## src/rtl/pwm_fault_pkg.sv

```systemverilog
// pwm_fault_pkg: shared state encoding and constants for the PWM fault filter.
package pwm_fault_pkg;
  typedef enum logic [2:0] {
    ST_IDLE    = 3'd0,
    ST_QUAL    = 3'd1,
    ST_ACTIVE  = 3'd2,
    ST_RELEASE = 3'd3,
    ST_LATCHED = 3'd4
  } fault_state_e;
  localparam int unsigned MIN_FILT_LEN = 1;
endpackage

```

## src/rtl/fault_sync.sv

```systemverilog
// fault_sync: multi-stage synchronizer for an asynchronous pad with a configurable reset level.
module fault_sync #(
  parameter int STAGES = 2,
  parameter logic RST_VAL = 1'b0
) (
  input  logic clk,
  input  logic rst,
  input  logic d,
  output logic q
);
  logic [STAGES-1:0] chain;
  always_ff @(posedge clk) chain <= rst ? {STAGES{RST_VAL}} : {chain[STAGES-2:0], d};
  assign q = chain[STAGES-1];
endmodule

```

## src/rtl/pwm_fault_filter.sv

```systemverilog
// pwm_fault_filter: synchronizes, deglitches and optionally latches a PWM fault pad,
// with saturating counters for qualified faults and rejected glitches.
module pwm_fault_filter
  import pwm_fault_pkg::*;
#(
  parameter int SYNC_STAGES = 2,
  parameter bit POLARITY = 1'b1,
  parameter int FILT_W = 8,
  parameter int CNT_W = 8
) (
  input  logic              wb_clk_i,
  input  logic              wb_rst_i,
  input  logic              fault_raw_i,
  input  logic [FILT_W-1:0] filt_len_i,
  input  logic              latch_en_i,
  input  logic              clear_i,
  input  logic              cnt_clr_i,
  output logic              fault_o,
  output logic              fault_evt_o,
  output logic [2:0]        state_o,
  output logic [CNT_W-1:0]  fault_cnt_o,
  output logic [CNT_W-1:0]  glitch_cnt_o
);
  localparam logic [FILT_W-1:0] MIN_LEN = FILT_W'(MIN_FILT_LEN);
  fault_state_e state;
  logic [FILT_W-1:0] cnt, len;
  logic [FILT_W:0] cnt_nxt;
  logic sync_q, a, len_one, reached, new_fault, glitch;
  fault_sync #(.STAGES(SYNC_STAGES), .RST_VAL(~POLARITY)) u_sync (
    .clk(wb_clk_i),
    .rst(wb_rst_i),
    .d(fault_raw_i),
    .q(sync_q)
  );
  assign a = sync_q ^ ~POLARITY;
  assign len = (filt_len_i < MIN_LEN) ? MIN_LEN : filt_len_i;
  assign len_one = len == MIN_LEN;
  // one bit wider so the +1 compare cannot wrap at the top of the range
  assign cnt_nxt = {1'b0, cnt} + {{FILT_W{1'b0}}, 1'b1};
  assign reached = cnt_nxt >= {1'b0, len};
  assign new_fault = a && ((state == ST_IDLE && len_one) || (state == ST_QUAL && reached));
  assign glitch = state == ST_QUAL && !a;
  assign state_o = state;
  function automatic logic [CNT_W-1:0] bump(input logic [CNT_W-1:0] v, input logic inc, input logic clr);
    logic [CNT_W-1:0] base;
    base = clr ? '0 : v;
    return (inc && ~&base) ? base + CNT_W'(1) : base;
  endfunction
  always_ff @(posedge wb_clk_i) begin
    if (wb_rst_i) begin
      state       <= ST_IDLE;
      cnt         <= '0;
      fault_o     <= 1'b0;
      fault_evt_o <= 1'b0;
    end else begin
      fault_evt_o <= new_fault;
      case (state)
        ST_IDLE: if (a) begin
          cnt <= FILT_W'(1);
          state <= len_one ? ST_ACTIVE : ST_QUAL;
          fault_o <= len_one;
        end
        ST_QUAL:
          if (!a) state <= ST_IDLE;
          else if (reached) begin
            state <= ST_ACTIVE;
            fault_o <= 1'b1;
          end else cnt <= cnt_nxt[FILT_W-1:0];
        ST_ACTIVE: if (!a) begin
          cnt <= FILT_W'(1);
          if (latch_en_i) state <= ST_LATCHED;
          else if (len_one) begin
            state <= ST_IDLE;
            fault_o <= 1'b0;
          end else state <= ST_RELEASE;
        end
        ST_RELEASE:
          if (a) begin
            state <= ST_ACTIVE;
            cnt <= '0;
          end else if (reached) begin
            state <= ST_IDLE;
            fault_o <= 1'b0;
          end else cnt <= cnt_nxt[FILT_W-1:0];
        ST_LATCHED: if (clear_i && !a) begin
          state <= ST_IDLE;
          fault_o <= 1'b0;
        end
        default: begin
          state <= ST_IDLE;
          fault_o <= 1'b0;
        end
      endcase
    end
  end
  always_ff @(posedge wb_clk_i) begin
    fault_cnt_o  <= wb_rst_i ? '0 : bump(fault_cnt_o, new_fault, cnt_clr_i);
    glitch_cnt_o <= wb_rst_i ? '0 : bump(glitch_cnt_o, glitch, cnt_clr_i);
  end
endmodule

```

## config.mk

```make
export PLATFORM = asap7
export DESIGN_NAME = pwm_fault_filter
export DESIGN_NICKNAME = d
export VERILOG_FILES = /design/src/rtl/pwm_fault_pkg.sv /design/src/rtl/fault_sync.sv /design/src/rtl/pwm_fault_filter.sv
export SDC_FILE = /design/constraint.sdc
export NUM_CORES = 1
export LEC_CHECK = 0
export ABC_AREA = 0
export BUFFER_PORTS_ARGS = -buffer_cell BUFx2_ASAP7_75t_R
export CORE_ASPECT_RATIO = 1.25
export CORE_MARGIN = 1
export CORE_UTILIZATION = 35
export CORNER = BC
export CTS_CLUSTER_SIZE = 28
export DETAILED_ROUTE_END_ITERATION = 10
export SYNTH_ARGS = -nofsm -noshare
export SYNTH_HDL_FRONTEND = slang
export SYNTH_SLANG_ARGS = --single-unit
```

## constraint.sdc

```tcl
# times in ps, capacitances in fF
create_clock -name wb_clk_i -period 600 [get_ports wb_clk_i]
set_input_delay 0 -clock wb_clk_i [delete_from_list [all_inputs] [get_ports wb_clk_i]]
set_output_delay 0 -clock wb_clk_i [all_outputs]
set_load 1 [all_outputs]
```

**Yosys cells after proc, flatten, opt, wreduce, memory -nomap -nowiden**

Index checks and enable logic that the tools add are counted.

- Register bits after elaboration: 31
- Bits in latches: 0
- RAM bits: 0
- Bits in read-only memories: 0
- Input port bits: 14
- Output and inout port bits: 21
- Logic and storage cells: 78
- Memories: 0

- $add $sub $neg: 3
- Multipliers: 0
- Divide/modulo/power cells: 0
- $lt $le $gt $ge: 2
- Eq/ne operators: 16
- Shift-type cells: 0
- Mux-type cells: 32
- Bitwise gates (word level): 0
- Reduce and logical (&&, ||, !) cells: 18

Operators with widths:

| operator | count |
|---|---|
| two-way mux 8 bit | 10 |
| one-hot mux 8 bit (4 select lines) | 1 |
| two-way mux 3 bit | 8 |
| adder 8 x 1 -> 8 bit (second input constant) | 2 |
| AND reduction 8 bit | 2 |
| one-hot mux 3 bit (5 select lines) | 1 |
| != test 2 bit (second input constant) | 7 |
| adder 8 x 1 -> 9 bit (second input constant) | 1 |
| greater-or-equal comparator 9 x 8 -> 1 bit | 1 |
| two-way mux 1 bit | 9 |
| AND reduction 9 bit | 1 |
| equality test 8 x 1 -> 1 bit (second input constant) | 1 |
| < comparator 8 x 1 -> 1 bit (second input constant) | 1 |
| logical AND 1 bit | 7 |
| equality test 3 x 2 -> 1 bit (second input constant) | 2 |
| one-hot mux 1 bit (5 select lines) | 1 |
| AND reduction 5 bit | 1 |
| two-way mux 2 bit | 2 |
| != test 2 x 1 -> 1 bit (second input constant) | 2 |
| AND reduction 4 bit | 1 |
| nonzero test 4 bit | 1 |
| equality test 3 x 1 -> 1 bit (second input constant) | 1 |
| equality test 3 bit (second input constant) | 1 |
| logical NOT 1 bit | 3 |
| 4 further kinds | 4 |

**Depth between registers and ports, before layout**

Gate-level depths: netlist of run 1.

- Depth in word-level cells: 8
- Mapped depth: 13
- Mapped depth without buffers: 10

**Cells and area by module**

Synthesis of run 1 repeated with hierarchy kept, for this count alone.

- Cells, all modules: 260
- Area, all modules: 31.566 um2

By module, submodules not included:

| module | times used | cells an instance | area an instance (um2) | seq. area each (um2) |
|---|---|---|---|---|
| pwm_fault_filter | 1 | 254 | 30.647 | 8.456 |
| fault_sync | 1 | 6 | 0.919 | 0.583 |

**Worst setup path after synthesis of run 1**

No wires, ideal clock.

- Kind: register to register
- Start: register cnt[4]
- End: register fault_cnt_o[6]
- Setup time: 15.3 ps
- Arrival: 319.9 ps
- Required time: 584.7 ps
- Path slack: 264.8 ps
- Cell stages (with the launch flop): 13
- Buffers on the path: 2
- Clock period less this slack: 335.2 ps
- Cells stage by stage: DFFHQNx1 > OR5x1 > BUFx6f > OR3x4 > INVx1 > FAx1 > AO211x2 > OR3x1 > AO21x1 > BUFx6f > AO21x2 > OR5x1 > NAND2x1

- Cells in the longest elaborated chain, start to end: 7

Ends and longest elaborated chain:

| what | RTL line | text |
|---|---|---|
| from (decl) | pwm_fault_filter.sv:26 | `logic [FILT_W-1:0] cnt, len;` |
| from (signal assigned) | pwm_fault_filter.sv:68 | `end else cnt <= cnt_nxt[FILT_W-1:0];` |
| from (signal assigned) | pwm_fault_filter.sv:84 | `end else cnt <= cnt_nxt[FILT_W-1:0];` |
| adder 8 x 1 -> 9 bit | pwm_fault_filter.sv:39 | `assign cnt_nxt = {1'b0, cnt} + {{FILT_W{1'b0}}, 1'b1};` |
| greater-or-equal comparator 9 x 8 -> 1 bit | pwm_fault_filter.sv:40 | `assign reached = cnt_nxt >= {1'b0, len};` |
| logical AND 1 bit | pwm_fault_filter.sv:41 | `assign new_fault = a && ((state == ST_IDLE && len_one) \|\| (state == ST_QUAL && reached));` |
| logical OR 1 bit | pwm_fault_filter.sv:41 |  |
| logical AND 1 bit | pwm_fault_filter.sv:41 |  |
| logical AND 1 bit | pwm_fault_filter.sv:47 | `return (inc && ~&base) ? base + CNT_W'(1) : base;` |
| two-way mux 8 bit | pwm_fault_filter.sv:47 |  |
| to (signal assigned) | pwm_fault_filter.sv:97 | `fault_cnt_o <= wb_rst_i ? '0 : bump(fault_cnt_o, new_fault, cnt_clr_i);` |
| to (decl) | pwm_fault_filter.sv:21 | `output logic [CNT_W-1:0] fault_cnt_o,` |

Every way passes these cells.
A chain may end at the register's enable or synchronous reset.

**Worst setup path in the final report of run 1**

Ends and elaborated chain as after synthesis.

==> impl_metrics.ini, run 1 <==
[die]
core_area_um2 = 89.8
io_pins = 35
die_h_um = 12.7
fp-row-count = 39
initial_utilization_pct = 35.8
die_x_um = 10.6
die_area_um2 = 135

[detailed_routing]
drc_errors = 0
ant_nets = 0
wire_per_inst_um = 1.61
m3_length_um = 306
vias_per_cell = 6.28
vias = 2438
top_layer_used = M5
wl_m2_um = 253
drtPass1Iterations = 2
drt-initial-drc-count = 54
totalWireLength_um = 623
wl_m4_um = 49

[clock_network]
cts.sinks = 31
htreeDepth = 2
clk_path_buf_depth = 2
cts-root-buf = BUFx2
ctsResizeCount = 0
cts_inserted_buffers = 5
clock_latency_ps = 39
cts_tree = built
path_clk_slew_ps = 26

[synthesis]
async_reset_ff_share_pct = 0
postSynthAreaPerCell_um2 = 0.117
yosys_warnings = 1
synth_area_leaders = DFFHQNx1, AO21x1, NOR2x1
synthesis.area_um2 = 32.2
synth_top_area_share_pct = 28.1
yosysSeqAreaShare_pct = 28.1
yosys_register_bits = 31
syn-num-nets = 291
ys.flop_type = DFFHQNx1
synth_cells = 276
synth_cell_types = 37
yosysTopAreaCell = DFFHQNx1

[pwr]
finalPower_mw = 0.162
power_density_mw_per_mm2 = 4410
ir_worst_vdd_v = 0.000912
p_leak_nw = 23.0

[layout]
layout.nets = 324
antennaDiodeCount = 0
final_core_util_pct = 41.0
area_growth_pct = 14.4
ff_latch_area_um2 = 9.04
drive_above_1_share_pct = 33.2
fin_area_um2 = 36.8
multi_input_area_um2 = 19.9
fillers = 496
fin_cells = 388

[worst_setup_path]
rrSetupSlack_ps = 237
end_kind = register
cp.required_ps = 630
critPathTopFamily = simple AND/OR/NAND/NOR gates
arrival_ps = 393
critPathMaxStageDelay_ps = 56
reg2reg_from = cnt[4]
critPathBufInv = 1
cp_slowest_cell = DFFHQNx1
rr_worst_depth = 10
critical_path_peak_fanout = 10
worstSetupPathType = register to register
worst_setup_path_start_kind = register
r2r_end = fault_cnt_o[6]
worstPathCellList = OR5x1 > OR3x4 > INVx1 > FAx1 > AO211x2 > OR3x1 > AO21x1 > AO21x2 > OR5x1 > NAND2x1
crit_path_frequent_cell = OR5x1

[timing]
fmax_ghz = 2.75
setup_viol = 0
fin_crit_ps = 363
setup_tns_ps = 0
rsz0062_at_grt = no
relSlewSlack_pct = 74.3
fin_crit_sh_pct = 60.5
worst_pin_slew_ps = 82.1
fin_ws_ps = 237
slew_viol_final = 0
hold_viol = 0
clock_skew_ps = 4.31
hold_ws_ps = 3.35

[global_route]
grt_pass1_vias = 2384
grt_first_pass_wirelength_um = 1050
grt_max_degree = 18
gr-total-overflow = 0
grt_usage_pct = 5.82

[placed_design]
gp_congestion = 0.514
io_buffer_count = 34
dpl_worst_slack_ps = 237
dp.cells = 373
dpl_cell_area_um2 = 35.5
hpwl_um = 467

[worst_hold_path]
min_delay_path_depth = 3
worstHoldStart = wb_rst_i
whs_endpoint = fault_o
min_path_type = input pin to register

[run]
cap_violations = 0

[status]
status = completed
## kinds of logic (layout without fill, tap and decap cells)
logic type	Yosys count	count (layout)	share of synthesized area (%)
AND/OR/NAND/NOR	103	103	30.0
AO/OA/AOI/OAI	71	71	24.3
buffers and inverters	56	90	10.0
flip-flops	31	31	28.1
XOR/XNOR	14	14	6.98
adder cells (fa/ha/maj)	1	1	0.634
## timing repair
action                                  in CTS  in global routing
endpoints found under the setup margin       0                  0
setup buffers                                0                  0
hold buffers                                 7                  0
endpoints found under the hold margin       11                  0
## sequential cells by signal, indices dropped and copies added (netlist names)
| register | cells |
|---|---|
| fault_evt_o | 1 |
| state_o | 3 |
| cnt | 8 |
| u_sync.chain | 2 |
| fault_cnt_o | 8 |
| fault_o | 1 |
| glitch_cnt_o | 8 |
## synthesized netlist by cell type, types with 2 or more instances
library cell / count
OAI21x1: 7
OR2x2: 6
OAI22x1: 2
AOI21x1: 6
DFFHQNx1: 31
INVx1: 41
BUFx6f: 3
OR4x1: 5
AOI211x1: 2
OR5x1: 5
NOR2x1: 24
BUFx2: 8
OR3x4: 3
OR3x1: 20
BUFx4f: 2
OA21x2: 12
XNOR2x2: 12
AND3x1: 15
AO21x1: 26
XOR2x2: 2
AO221x1: 2
AND2x2: 9
NAND2x1: 7
AO32x1: 3
BUFx3: 2
OA211x2: 6
AND4x1: 5
## worst max-delay path by stage
stage | slack [ps] | start | depth (start not counted) | end
6_report | 237 | cnt[4] | 10 | fault_cnt_o[6]
5_1_grt | 223 | cnt[2] | 10 | fault_cnt_o[6]
4_1_cts | 238 | cnt[2] | 11 | fault_cnt_o[5]
3_5_place_dp | 237 | cnt[2] | 10 | fault_cnt_o[6]
3_3_place_gp | 242 | cnt[2] | 10 | fault_cnt_o[6]
2_1_floorplan | 265 | cnt[4] | 12 | fault_cnt_o[6]
## tightest hold or removal path, delay by kind of cell
kind,cells,cell delay (ps)
buffers and inverters,2,39
AOI/OAI and AO/OA,1,11
## where the power goes
group,internal [mW],leakage (nW),switching (mW)
combinational,0.0117,17.3,0.0126
clock,0.0273,0.582,0.0299
sequential,0.0788,5.10,0.00208
total,0.118,23.0,0.0446
## metal layers
layer / up-vias / track usage (%)
M7: - / 0
M6: 0 / 0
M5: 0 / 1.41
M4: 18 / 1.88
M3: 99 / 12.0
M2: 1311 / 13.0
M1: 1010 / -
## placed cells by master, fill, tap and decap left out, drive strengths merged, types with 2 or more instances in the layout
| cell | netlist | routed |
|---|---|---|
| AO32 | 3 | 3 |
| INV | 41 | 42 |
| OA21 | 12 | 12 |
| AO221 | 2 | 2 |
| OR5 | 5 | 5 |
| AOI211 | 2 | 2 |
| AND3 | 15 | 15 |
| NAND2 | 7 | 7 |
| XOR2 | 2 | 2 |
| OAI22 | 2 | 2 |
| DFFHQN | 31 | 31 |
| OA211 | 6 | 6 |
| OAI21 | 7 | 7 |
| AND4 | 5 | 5 |
| XNOR2 | 12 | 12 |
| AOI21 | 6 | 6 |
| NOR2 | 24 | 24 |
| OR2 | 6 | 6 |
| BUF | 15 | 48 |
| AO21 | 27 | 27 |
| OR3 | 23 | 23 |
| AND2 | 9 | 9 |
| OR4 | 6 | 6 |
## area by class of cell
class | instances | area share (%)
Clock inverter | 1 | 0.198
Multi-Input combinational cell | 189 | 54.1
Inverter | 41 | 4.87
Timing Repair Buffer | 41 | 8.12
Sequential cell | 31 | 24.6
Tap cell | 78 | 6.18
Clock buffer | 7 | 1.94
(Power assumes the default switching activity.)
==> run 2, diff against run 1 <==
Clock period 600 ps to 330 ps, I/O delays scaled along.
==> run 2 against run 1 <==
Against the previous run: power is 64% higher; setup slack worse by 210 ps; sequential share of layout area is 0.33 points lower; largest power group unchanged; clock power up 30%; critical path depth did not move; worst hold slack worse by 0.83 ps; die area unchanged; register-to-register slack got worse by 210 ps; non-clock buffer count up 9; via count up 0.90%.
==> impl_metrics.ini, run 2 (synthesized netlist as in run 1, its figures left out) <==
[placed_design]
dp.cells = 383
dpl_cell_area_um2 = 36.4
hpwl_um = 487
gp_congestion = 0.542
io_buffer_count = 34

[global_route]
grt_max_degree = 18
grt_usage_pct = 5.93
grt_pass1_vias = 2317
gr-total-overflow = 0
grt_first_pass_wirelength_um = 1040

[worst_setup_path]
rr_worst_depth = 10
worstSetupPathType = register to register
arrival_ps = 337
worst_setup_path_start_kind = register
cp.required_ps = 362
end_kind = register
critical_path_peak_fanout = 9

[detailed_routing]
vias = 2460
wire_per_inst_um = 1.61
drt-initial-drc-count = 61
totalWireLength_um = 636
ant_nets = 0
drtPass1Iterations = 3
drc_errors = 0
vias_per_cell = 6.21

[layout]
mostFrequentLayoutCells = BUFx2, INVx1, DFFHQNx1
drive_above_1_share_pct = 35.8
fillers = 491
final_core_util_pct = 41.6
layout.nets = 333
reg.largest.list = cnt x8, fault_cnt_o x8, glitch_cnt_o x8
area_growth_pct = 16.1
layout_commonest_cell = BUFx2
antennaDiodeCount = 0
fin_cells = 396
fin_area_um2 = 37.4

[pwr]
power_density_mw_per_mm2 = 7130
finalPower_mw = 0.266
p_leak_nw = 24.2
ir_worst_vdd_v = 0.00157

[die]
fp-row-count = 39
core_area_um2 = 89.8
initial_utilization_pct = 35.8
die_h_um = 12.7
die_x_um = 10.6
io_pins = 35
die_area_um2 = 135

[clock_network]
htreeDepth = 2
cts-root-buf = BUFx2
clk_path_buf_depth = 2
cts.sinks = 31
path_clk_slew_ps = 22
cts_tree = built
cts_inserted_buffers = 5
clock_latency_ps = 37

[worst_hold_path]
min_delay_path_depth = 3
min_path_type = input pin to register

[timing]
worst_pin_slew_ps = 79.0
fmax_ghz = 3.28
slew_viol_final = 0
rsz0062_at_grt = no
relSlewSlack_pct = 75.3
fin_crit_sh_pct = 92.5
clock_skew_ps = 3.45
setup_viol = 0
fin_crit_ps = 305
hold_viol = 0
setup_tns_ps = 0

[status]
status = completed

[run]
cap_violations = 0
run 2: final timing paths:
kind | start | slack, ps | end
hold / removal | wb_rst_i | 3 | fault_o
setup / recovery | cnt[0] | 25 | cnt[2]
setup reg to reg | cnt[0] | 25 | cnt[2]
hold reg to reg | u_sync.chain[0] | 34 | u_sync.chain[1]
run 2: routing by layer:
layer | part of all wire (%) | global-route usage, % | wire, um | up-vias
M7 | 0 | 0 | 0 | -
M6 | 0 | 0 | 0 | 0
M5 | 3.0 | 1.91 | 19 | 0
M4 | 6.1 | 2.18 | 39 | 21
M3 | 52 | 12.5 | 331 | 81
M2 | 39 | 12.2 | 246 | 1331
M1 | - | - | - | 1027
run 2: power breakdown:
| part | switching (mW) | leakage (nW) | total [mW] | internal [mW] |
|---|---|---|---|---|
| sequential | 0.00238 | 5.15 | 0.146 | 0.143 |
| combinational | 0.0242 | 18.8 | 0.0463 | 0.0221 |
| clock | 0.0463 | 0.304 | 0.0744 | 0.0281 |
run 2: stage by stage:
step | hold WS [ps] | setup WS, ps
global route | 4.09 | 16.5
detailed placement | 13.8 | 21.7
global placement | 13.8 | 26.0
CTS | 3.08 | 25.7
floorplan | 2.15 | 2.12
finish | 2.52 | 24.7
run 2: critical path, cell delays in order, from the launching register on:
cell      delay [ps]
DFFHQNx1          40
OR5x1             37
OR3x4             34
INVx2              9
FAx1              31
AO211x2           25
OA31x2            32
AND4x1            27
AND3x2            30
AND3x1            20
AO21x1            12
run 2: layout make-up:
cell class / count / area, um^2 / area share (%)
Tap cell: 78 / 2.27 / 6.09
Multi-Input combinational cell: 189 / 19.9 / 53.3
Timing Repair Buffer: 50 / 3.79 / 10.1
Inverter: 41 / 1.81 / 4.84
Clock buffer: 7 / 0.510 / 1.37
Sequential cell: 31 / 9.05 / 24.2
run 2: repair_timing:
| action | 4_1_cts | 5_1_grt |
|---|---|---|
| hold buffers | 6 | 0 |
| setup buffers | 0 | 0 |
| hold endpoints to repair | 11 | 0 |
| gates resized for setup | 0 | 0 |
==> run 3, diff against run 2 <==
Settings changed: BUFFER_PORTS_ARGS -buffer_cell BUFx2_ASAP7_75t_R to default, CORE_UTILIZATION 35 to 46, DONT_BUFFER_PORTS from default to 1, PLACE_DENSITY from default to 0.66.
==> run 3 against run 2 <==
Against the previous run: fmax down 0.63%; combinational power down 12%; setup slack worse by 1.9 ps; core utilization up 10 points; largest power group unchanged.
==> impl_metrics.ini, run 3 (synthesized netlist as in run 1, its figures left out) <==
[clock_network]
cts_setup_buffers = 0
cts-root-buf = BUFx2
clk_path_buf_depth = 2
clock_latency_ps = 37
cts_tree = built
cts_inserted_buffers = 5
path_clk_slew_ps = 22
ctsResizeCount = 0
cts.sinks = 31
htreeDepth = 2

[detailed_routing]
wl_m4_um = 62
drtPass1Iterations = 4
vias_per_cell = 6.72
drc_errors = 0
wire_per_inst_um = 1.75
totalWireLength_um = 633
top_layer_used = M5
vias = 2432
wl_m2_um = 213
drt-initial-drc-count = 62
m3_length_um = 333
ant_nets = 0

[die]
initial_utilization_pct = 47.0
fp-row-count = 34
io_pins = 35
die_h_um = 11.4
die_area_um2 = 108
die_x_um = 9.48
core_area_um2 = 68.4

[pwr]
p_leak_nw = 23.0
ir_worst_vdd_v = 0.00241
power_density_mw_per_mm2 = 8140

[layout]
multi_input_area_um2 = 19.9
layout.nets = 308
area_growth_pct = 10.4
mostFrequentLayoutCells = INVx1, DFFHQNx1, AO21x1
layout_commonest_cell = INVx1
fin_cells = 362
fillers = 404
ff_latch_area_um2 = 9.05
antennaDiodeCount = 0
drive_above_1_share_pct = 30.6
reg.largest.list = cnt x8, fault_cnt_o x8, glitch_cnt_o x8

[timing]
hold_viol = 0
fmax_ghz = 3.25
rsz0062_at_grt = no
setup_viol = 0
slew_viol_final = 0
setup_tns_ps = 0
worst_pin_slew_ps = 80.5
fin_crit_sh_pct = 93.1
fin_crit_ps = 307
relSlewSlack_pct = 74.8
clock_skew_ps = 2.59

[worst_setup_path]
rr_worst_depth = 10
critPathTopFamily = simple AND/OR/NAND/NOR gates
r2r_end = cnt[6]
rrSetupSlack_ps = 23
endpoint = cnt[6]
cp.required_ps = 361
worstSetupPathType = register to register
critPathBufInv = 1
cp_slowest_cell = DFFHQNx1
arrival_ps = 338
reg2reg_from = cnt[2]
end_kind = register
startpoint = cnt[2]
worst_setup_path_start_kind = register
critPathMaxStageDelay_ps = 43
critical_path_peak_fanout = 9
path_depth = 10
worstPathCellList = OR5x1 > OR3x4 > INVx2 > FAx1 > AO211x2 > OA31x2 > AND4x1 > AND3x2 > AND3x1 > AO21x1

[status]
status = completed

[global_route]
grt_usage_pct = 7.56
gr-total-overflow = 0
grt_max_degree = 17
grt_first_pass_wirelength_um = 1030
grt_pass1_vias = 2347

[run]
cap_violations = 0

[placed_design]
io_buffer_count = 0
hpwl_um = 472
gp_congestion = 0.539
dp.cells = 339

[worst_hold_path]
min_path_type = input pin to register
==> run 3: cell count changes in the layout (fill, tap and decap cells not counted), sizes merged <==
| cell | previous run | this run |
|---|---|---|
| BUF | 57 | 32 |
| INV | 41 | 42 |
==> run 3: per-stage QoR <==
step / hold slack [ps] / cell area [um^2] / utilization [%] / total power [mW] / setup slack, ps
6_report: 1.76 / 35.5 / 51.9 / 0.289 / 22.8
3_5_place_dp: -3.81 / 33.7 / 49.2 / 0.186 / 21.5
4_1_cts: 0.687 / 35.5 / 51.9 / 0.291 / 23.9
3_3_place_gp: -3.86 / 33.7 / 49.2 / 0.186 / 24.4
2_1_floorplan: 2.15 / 32.2 / - / 0.187 / 2.12
5_1_grt: 0.909 / 35.5 / 51.9 / 0.297 / 18.2
==> run 3: tightest hold or removal path, delay by kind of cell <==
kind            cells  cell delay [ps]
simple gates        1               16
buf+inv             2               23
compound gates      1               13
==> run 3: where the power goes <==
part	total (mW)	internal, mW	switching [mW]
sequential	0.146	0.143	0.00252
clock	0.103	0.0497	0.0531
combinational	0.0409	0.0199	0.0210
==> run 3: cell type report <==
type / count / area share (%)
Timing Repair Buffer: 25 / 5.54
Sequential cell: 31 / 25.5
Inverter: 41 / 5.09
Clock buffer: 7 / 2.01
Tap cell: 68 / 5.58
Clock inverter: 1 / 0.205
Multi-Input combinational cell: 189 / 56.1
==> run 3: how the worst min path moves through the flow <==
stage,slack [ps],end,depth (start not counted),start
2_1_floorplan,2,u_sync.chain[0],1,fault_raw_i
3_3_place_gp,-4,glitch_cnt_o[4],1,wb_rst_i
3_5_place_dp,-4,glitch_cnt_o[4],1,wb_rst_i
4_1_cts,0.7,state_o[2],4,latch_en_i
5_1_grt,0.9,state_o[2],4,latch_en_i
6_report,2,state_o[2],4,latch_en_i
==> run 3: per-layer routing <==
layer / track usage [%] / up-vias
M1: - / 978
M2: 14.3 / 1307
M3: 17.0 / 121
M4: 2.82 / 26
M5: 2.40 / 0
M6: 0 / 0
M7: 0 / -
==> run 3: timing repair <==
item,CTS,global route
hold buffers,15,0
hold endpoints to repair,30,0
endpoints found under the setup margin,0,0
